$ cat config.mk
export PLATFORM = asap7
export DESIGN_NAME = memarb
export DESIGN_NICKNAME = d
export VERILOG_FILES = /design/src/rtl/memarb.sv
export SDC_FILE = /design/constraint.sdc
export NUM_CORES = 1
export LEC_CHECK = 0
export BUFFER_PORTS_ARGS = -buffer_cell BUFx2_ASAP7_75t_R
export CAP_MARGIN = 25
export CORE_MARGIN = 1
export CORE_UTILIZATION = 32
export CORNER = TC
export DETAILED_ROUTE_END_ITERATION = 12
export SLEW_MARGIN = 20
export SYNTH_ARGS = -nofsm -noshare
export SYNTH_HDL_FRONTEND = slang
export SYNTH_SLANG_ARGS = --single-unit
export TNS_END_PERCENT = 100
$ cat constraint.sdc
# times in ps, capacitances in fF
create_clock -name clk -period 645 [get_ports clk]
set_clock_uncertainty 5 [all_clocks]
set_input_delay 32.25 -clock clk [delete_from_list [all_inputs] [get_ports clk]]
set_output_delay 32.25 -clock clk [all_outputs]
set_load 1 [all_outputs]
$ cat src/rtl/memarb.sv
// Two-port arbiter onto the single mem req/ack channel: A has fixed priority, and B is forced after MAXA A grants.
// Latency: memreq 1 cycle after grant, ack 1 cycle after memack; requesters stall on held req until their ack pulse.
module memarb #(
   parameter int AW   = 20,
   parameter int DW   = 32,
   parameter int MAXA = 4
) (
   input  logic          clk,
   input  logic          rstn,
   input  logic          areq,
   input  logic [AW-1:0] aaddr,
   input  logic          awr,
   input  logic [DW-1:0] awdata,
   output logic          aack,
   output logic [DW-1:0] ardata,
   input  logic          breq,
   input  logic [AW-1:0] baddr,
   output logic          back,
   output logic [DW-1:0] brdata,
   output logic          memreq,
   output logic [AW-1:0] memaddr,
   output logic          memwr,
   output logic [DW-1:0] memwdata,
   input  logic          memack,
   input  logic [DW-1:0] memrdata
);

   typedef enum logic [2:0] {
      IDLE  = 3'd0,
      BUSYA = 3'd1,
      BUSYB = 3'd2,
      DONEA = 3'd3,
      DONEB = 3'd4
   } state_t;

   localparam logic [3:0] STREAK_MAX = 4'(MAXA);

   state_t     state;
   logic [3:0] streak;
   logic       grant_b;
   logic       grant_a;

   // B wins when A is absent or A has used up its consecutive-grant allowance.
   assign grant_b = breq && (!areq || (streak >= STREAK_MAX));
   assign grant_a = areq && !grant_b;

   always_ff @(posedge clk or negedge rstn) begin
      if (!rstn) begin
         state    <= IDLE;
         streak   <= 4'd0;
         aack     <= 1'b0;
         back     <= 1'b0;
         ardata   <= '0;
         brdata   <= '0;
         memreq   <= 1'b0;
         memaddr  <= '0;
         memwr    <= 1'b0;
         memwdata <= '0;
      end else begin
         aack <= 1'b0;
         back <= 1'b0;
         case (state)
            IDLE: begin
               if (grant_b) begin
                  memaddr <= baddr;
                  memwr   <= 1'b0;
                  memreq  <= 1'b1;
                  streak  <= 4'd0;
                  state   <= BUSYB;
               end else if (grant_a) begin
                  memaddr  <= aaddr;
                  memwr    <= awr;
                  memwdata <= awdata;
                  memreq   <= 1'b1;
                  state    <= BUSYA;
                  if (breq) begin
                     streak <= (streak >= STREAK_MAX) ? STREAK_MAX : streak + 4'd1;
                  end else begin
                     streak <= 4'd0;
                  end
               end
            end
            BUSYA: begin
               if (memack) begin
                  memreq <= 1'b0;
                  memwr  <= 1'b0;
                  aack   <= 1'b1;
                  state  <= DONEA;
                  if (!memwr) begin
                     ardata <= memrdata;
                  end
               end
            end
            BUSYB: begin
               if (memack) begin
                  memreq <= 1'b0;
                  memwr  <= 1'b0;
                  back   <= 1'b1;
                  brdata <= memrdata;
                  state  <= DONEB;
               end
            end
            DONEA: state <= IDLE;
            DONEB: state <= IDLE;
            default: begin
               memreq <= 1'b0;
               memwr  <= 1'b0;
               state  <= IDLE;
            end
         endcase
      end
   end

endmodule

After elaboration in Yosys (flattened, before gate mapping):

Cells that the tools add are included.
W data, S select, Z words.

* word-level logic and storage cells: 59
* input port bits: 110
* flip-flop bits (word level): 127

* equal/unequal tests: 8
* reductions and logical operators: 15
* add/sub/neg operators: 1
* multiplexer cells: 21
* bitwise logic cells: 3
* $lt $le $gt $ge: 1

Operator list (count)
* $mux W20: 2
* $mux W4: 4
* $mux W3: 4
* $reduce_and A3 Y1: 4
* $pmux W3 S3: 1
* $mux W1: 8
* $eq A3 B2 Y1 const B: 2
* $pmux W1 S3: 2
* $add A4 B1 Y4 const B: 1
* $ge A4 B3 Y1 const B: 1
* $ne A2 B2 Y1 const B: 2
* $reduce_and A2 Y1: 2
* $reduce_or A2 Y1: 2
* $eq A3 B1 Y1 const B: 1
* $eq A3 B3 Y1 const B: 1
* $logic_not A3 Y1: 1
* $ne A3 B3 Y1 const B: 1
* $not A1 Y1: 3
* $logic_and A1 B1 Y1: 2
* $logic_not A1 Y1: 2
* $ne A2 B1 Y1 const B: 1
* $reduce_bool A2 Y1: 1
* $logic_or A1 B1 Y1: 1

Logic depth before layout (Yosys ltp):

* word-level depth: 8
* depth in mapped cells: 7

Worst setup path after synthesis:

Ideal clock, no wire load.

* path kind: reg-to-reg
* from: reg state[1]
* to: reg memwdata[10]
* setup time: 18.7 ps
* path slack: 394.8 ps
* cell stages (with the launch flop): 8
* data required time: 621.3 ps
* path buffers: 3
* arrival time: 226.4 ps
* path through: DFFASRHQNx1 > BUFx6f > AND3x4 > OA211x2 > BUFx12f > BUFx12f > NOR2x1 > AO21x2

* word-level cells in the longest chain between the ends: 2

Ends and longest elaborated chain
* start, declared: RTL line 38 `state_t state;`
* start signal, assigned: RTL line 49 `state <= IDLE;`
* start signal, assigned: RTL line 69 `state <= BUSYB;`
* start signal, assigned: RTL line 75 `state <= BUSYA;`
* $logic_not A3 Y1: RTL line 62 `case (state)`
* $reduce_and A3 Y1 (no line)
* end signal, assigned: RTL line 73 `memwdata <= awdata;`
* end, declared: RTL line 23 `output logic [DW-1:0] memwdata,`

No other way between the ends.
A chain may end at the register's enable or synchronous reset.

Worst setup path after layout:

* from: reg state[1]
* to: reg memwdata[25]

The elaborated chain is that of the path after synthesis.

==> reports/metrics.cfg <==
[die]
die_area_um2 = 340
core_area_um2 = 265
die_w_um = 18.4
ios = 230
die_h_um = 18.4
rows = 60
initial_core_util_pct = 32.6

[global_routing]
grt_max_degree = 127
overflow = 0
grt_pass1_vias = 7021
grt_use_total_pct = 7.42
grt_pass1_wl_mm = 3.31

[setup_path]
critPathKind = reg2reg
cp_max_fo = 42
crit_path_start_kind = flop
cp_slowest_cell = OA211x2
cp_slowest_stage_delay_ps = 104
required_ps = 703
path_cells = AND3x4 -> OA211x2 -> BUFx3 -> NOR2x1 -> AO21x2 -> BUFx2
endpoint_kind = flop
rr_worst_depth = 6
cp.arrival_ps = 503

[detailed_routing]
vias = 7406
drtPass1Iterations = 4
viasPerCell = 5.58
wirelength_mm = 2.14
drc = 0
wl_per_cell_um = 1.61
drt.antenna.violating_nets = 0
drt-initial-drc-count = 158

[timing]
tightestPinTransition_ps = 213
fin_tns_setup_ps = 0
rsz0062_at_grt = false
max_freq_mhz = 2250
slew_violations = 0
post-route-period-util_pct = 69.0
finalCriticalPeriod_ps = 445
slew_headroom_pct = 33.5
finalHoldViolations = 0
final-setup-viol-count = 0

[finish]
area_growth_pct = 53.2
stdcell_count = 1327
drive_gt1_share_pct = 51.0
insertedDiodeCount = 0
nNetsFinal = 1304

[pwr]
leakage_uw = 0.0917
peakVddDrop_v = 0.00379
power_uw = 1320
power_density_nw_per_um2 = 10000

[min_path]
hold_depth = 4
hold_path.class = in2reg

[synthesis]
ys_seq_area_share_pct = 55.3
synthCells = 597
synth_area_per_cell_um2 = 0.145
mappedNetlistArea_um2 = 86.4
yosysWarnings = 1
synth-seq-cells = 126
synthDistinctLibCells = 26

[place]
dp_cells = 1038
io_buffers = 229
place.gp.congestion = 0.527
dp_hpwl_mm = 1.39

[clock_tree]
cts_tree = done
clk_path_buf_depth = 2
ctsResizeCount = 0
cts_made_buffers = 17
numClockSinks = 126
clock_latency_ps = 83
clockRootBuffer = BUFx4
clkTransAtPathRegs_ps = 15
htreeDepth = 4

[status]
status = finished clean

[flow_run]
drv_cap = 0

==> final timing paths <==
path	from	to	slack [ps]
worst max-delay path	state[1]	memwdata[25]	200
worst min-delay path	memrdata[28]	brdata[28]	4
worst max register to register	state[1]	memwdata[25]	200
worst min register to register	ardata[22]	ardata[22]	65
max in group asynchronous	rstn	aack	529
min in group asynchronous	rstn	memwdata[9]	5
==> cell usage after synthesis <==
master       instances  area [um2]
INVx1              127        5.55
DFFASRHQNx1        126        47.8
AO21x1              78        6.82
NOR2x1              63        5.51
OA21x2              53        5.41
NAND2x1             35        3.06
AO21x2              32        3.27
AND3x1              24        2.10
BUFx2               15        1.09
BUFx12f              7        1.84
BUFx3                7       0.612
BUFx6f               5       0.729
AND4x1               4       0.408
AND2x2               3       0.262
BUFx4f               3       0.350
AND5x1               2       0.233
AO32x1               2       0.233
OA211x2              2       0.233
OR5x1                2       0.233
AND3x4               1       0.204
AO22x1               1       0.131
INVx2                1      0.0583
OAI21x1              1       0.117
OR2x2                1      0.0875
OR3x1                1      0.0875
TIEHIx1              1      0.0437
==> worst max-delay path: cells and delay by family (launching register included) <==
family                 cells  cell delay (ps)
AND/OR/NAND/NOR            2               80
flip-flops                 1               89
buffers and inverters      2               90
AO/OA/AOI/OAI              2              123
==> logic make-up after synthesis <==
| kind of cell | synth area share (%) |
|---|---|
| other | 0.0506 |
| flip-flops | 55.3 |
| AND/OR/NAND/NOR | 14.1 |
| buffers and inverters | 11.8 |
| AO/OA/AOI/OAI | 18.8 |
==> layout make-up <==
cell class / count / area [um2]
repair buffers: 490 / 36.6
inverters: 128 / 5.61
clock inverters: 10 / 0.962
fillers: 1386 / 133
multi-input cells: 305 / 28.4
clock buffers: 22 / 4.10
flip-flops and latches: 126 / 47.8
tie cells: 126 / 5.51
well taps: 120 / 3.50
==> power breakdown <==
part           leakage, uW  switching (uW)  total, uW  internal (uW)
sequential          0.0224            76.0        472            396
clock              0.00720             102        240            138
combinational       0.0621             258        612            353
total               0.0917             437       1320            887
==> layer usage <==
metal / vias to the layer above / track usage, % / wire length (um) / part of all wire, %
M5: 0 / 3.11 / 113 / 5.3
M6: 0 / 0 / 0 / 0
M1: 2926 / - / - / -
M3: 471 / 13.9 / 982 / 46
M2: 3886 / 16.5 / 807 / 38
M4: 123 / 3.33 / 236 / 11
M7: - / 0 / 0 / 0
==> flip-flops by register name, indices dropped and copies added, names as in the netlist <==
register,cells
memaddr,20
memwdata,32
ardata,32
brdata,32
back,1
memwr,1
state,3
streak,3
aack,1
memreq,1
==> through the flow <==
step	area, um2	hold slack [ps]	utilization, %	setup WS [ps]
CTS	129	-16.5	48.6	219
global placement	108	53.8	40.7	241
detailed placement	108	54.0	40.7	241
finish	132	4.17	50.0	200
global route	132	0.173	50.0	189
floorplan	91.9	6.09	-	395
==> repair_timing <==
item,CTS,global route
endpoints found under the hold margin,182,54
hold buffers,216,39
setup buffers,0,0
==> cells in the final DEF, fill, tap and decap left out, types with 2 or more instances in the layout <==
cell         instances
BUFx3                4
TIEHIx1            126
AO21x2              32
OR5x1                2
OA211x2              2
AO21x1              78
NAND2x1             35
INVx1              127
DFFASRHQNx1        126
OA21x2              53
NOR2x1              63
BUFx2              485
BUFx24               2
INVx3                3
AND4x1               4
AO32x1               2
BUFx10              18
AND3x1              24
AND5x1               2
INVx5                3
AND2x2               3
INVx6                3
(Power assumes the default switching activity.)
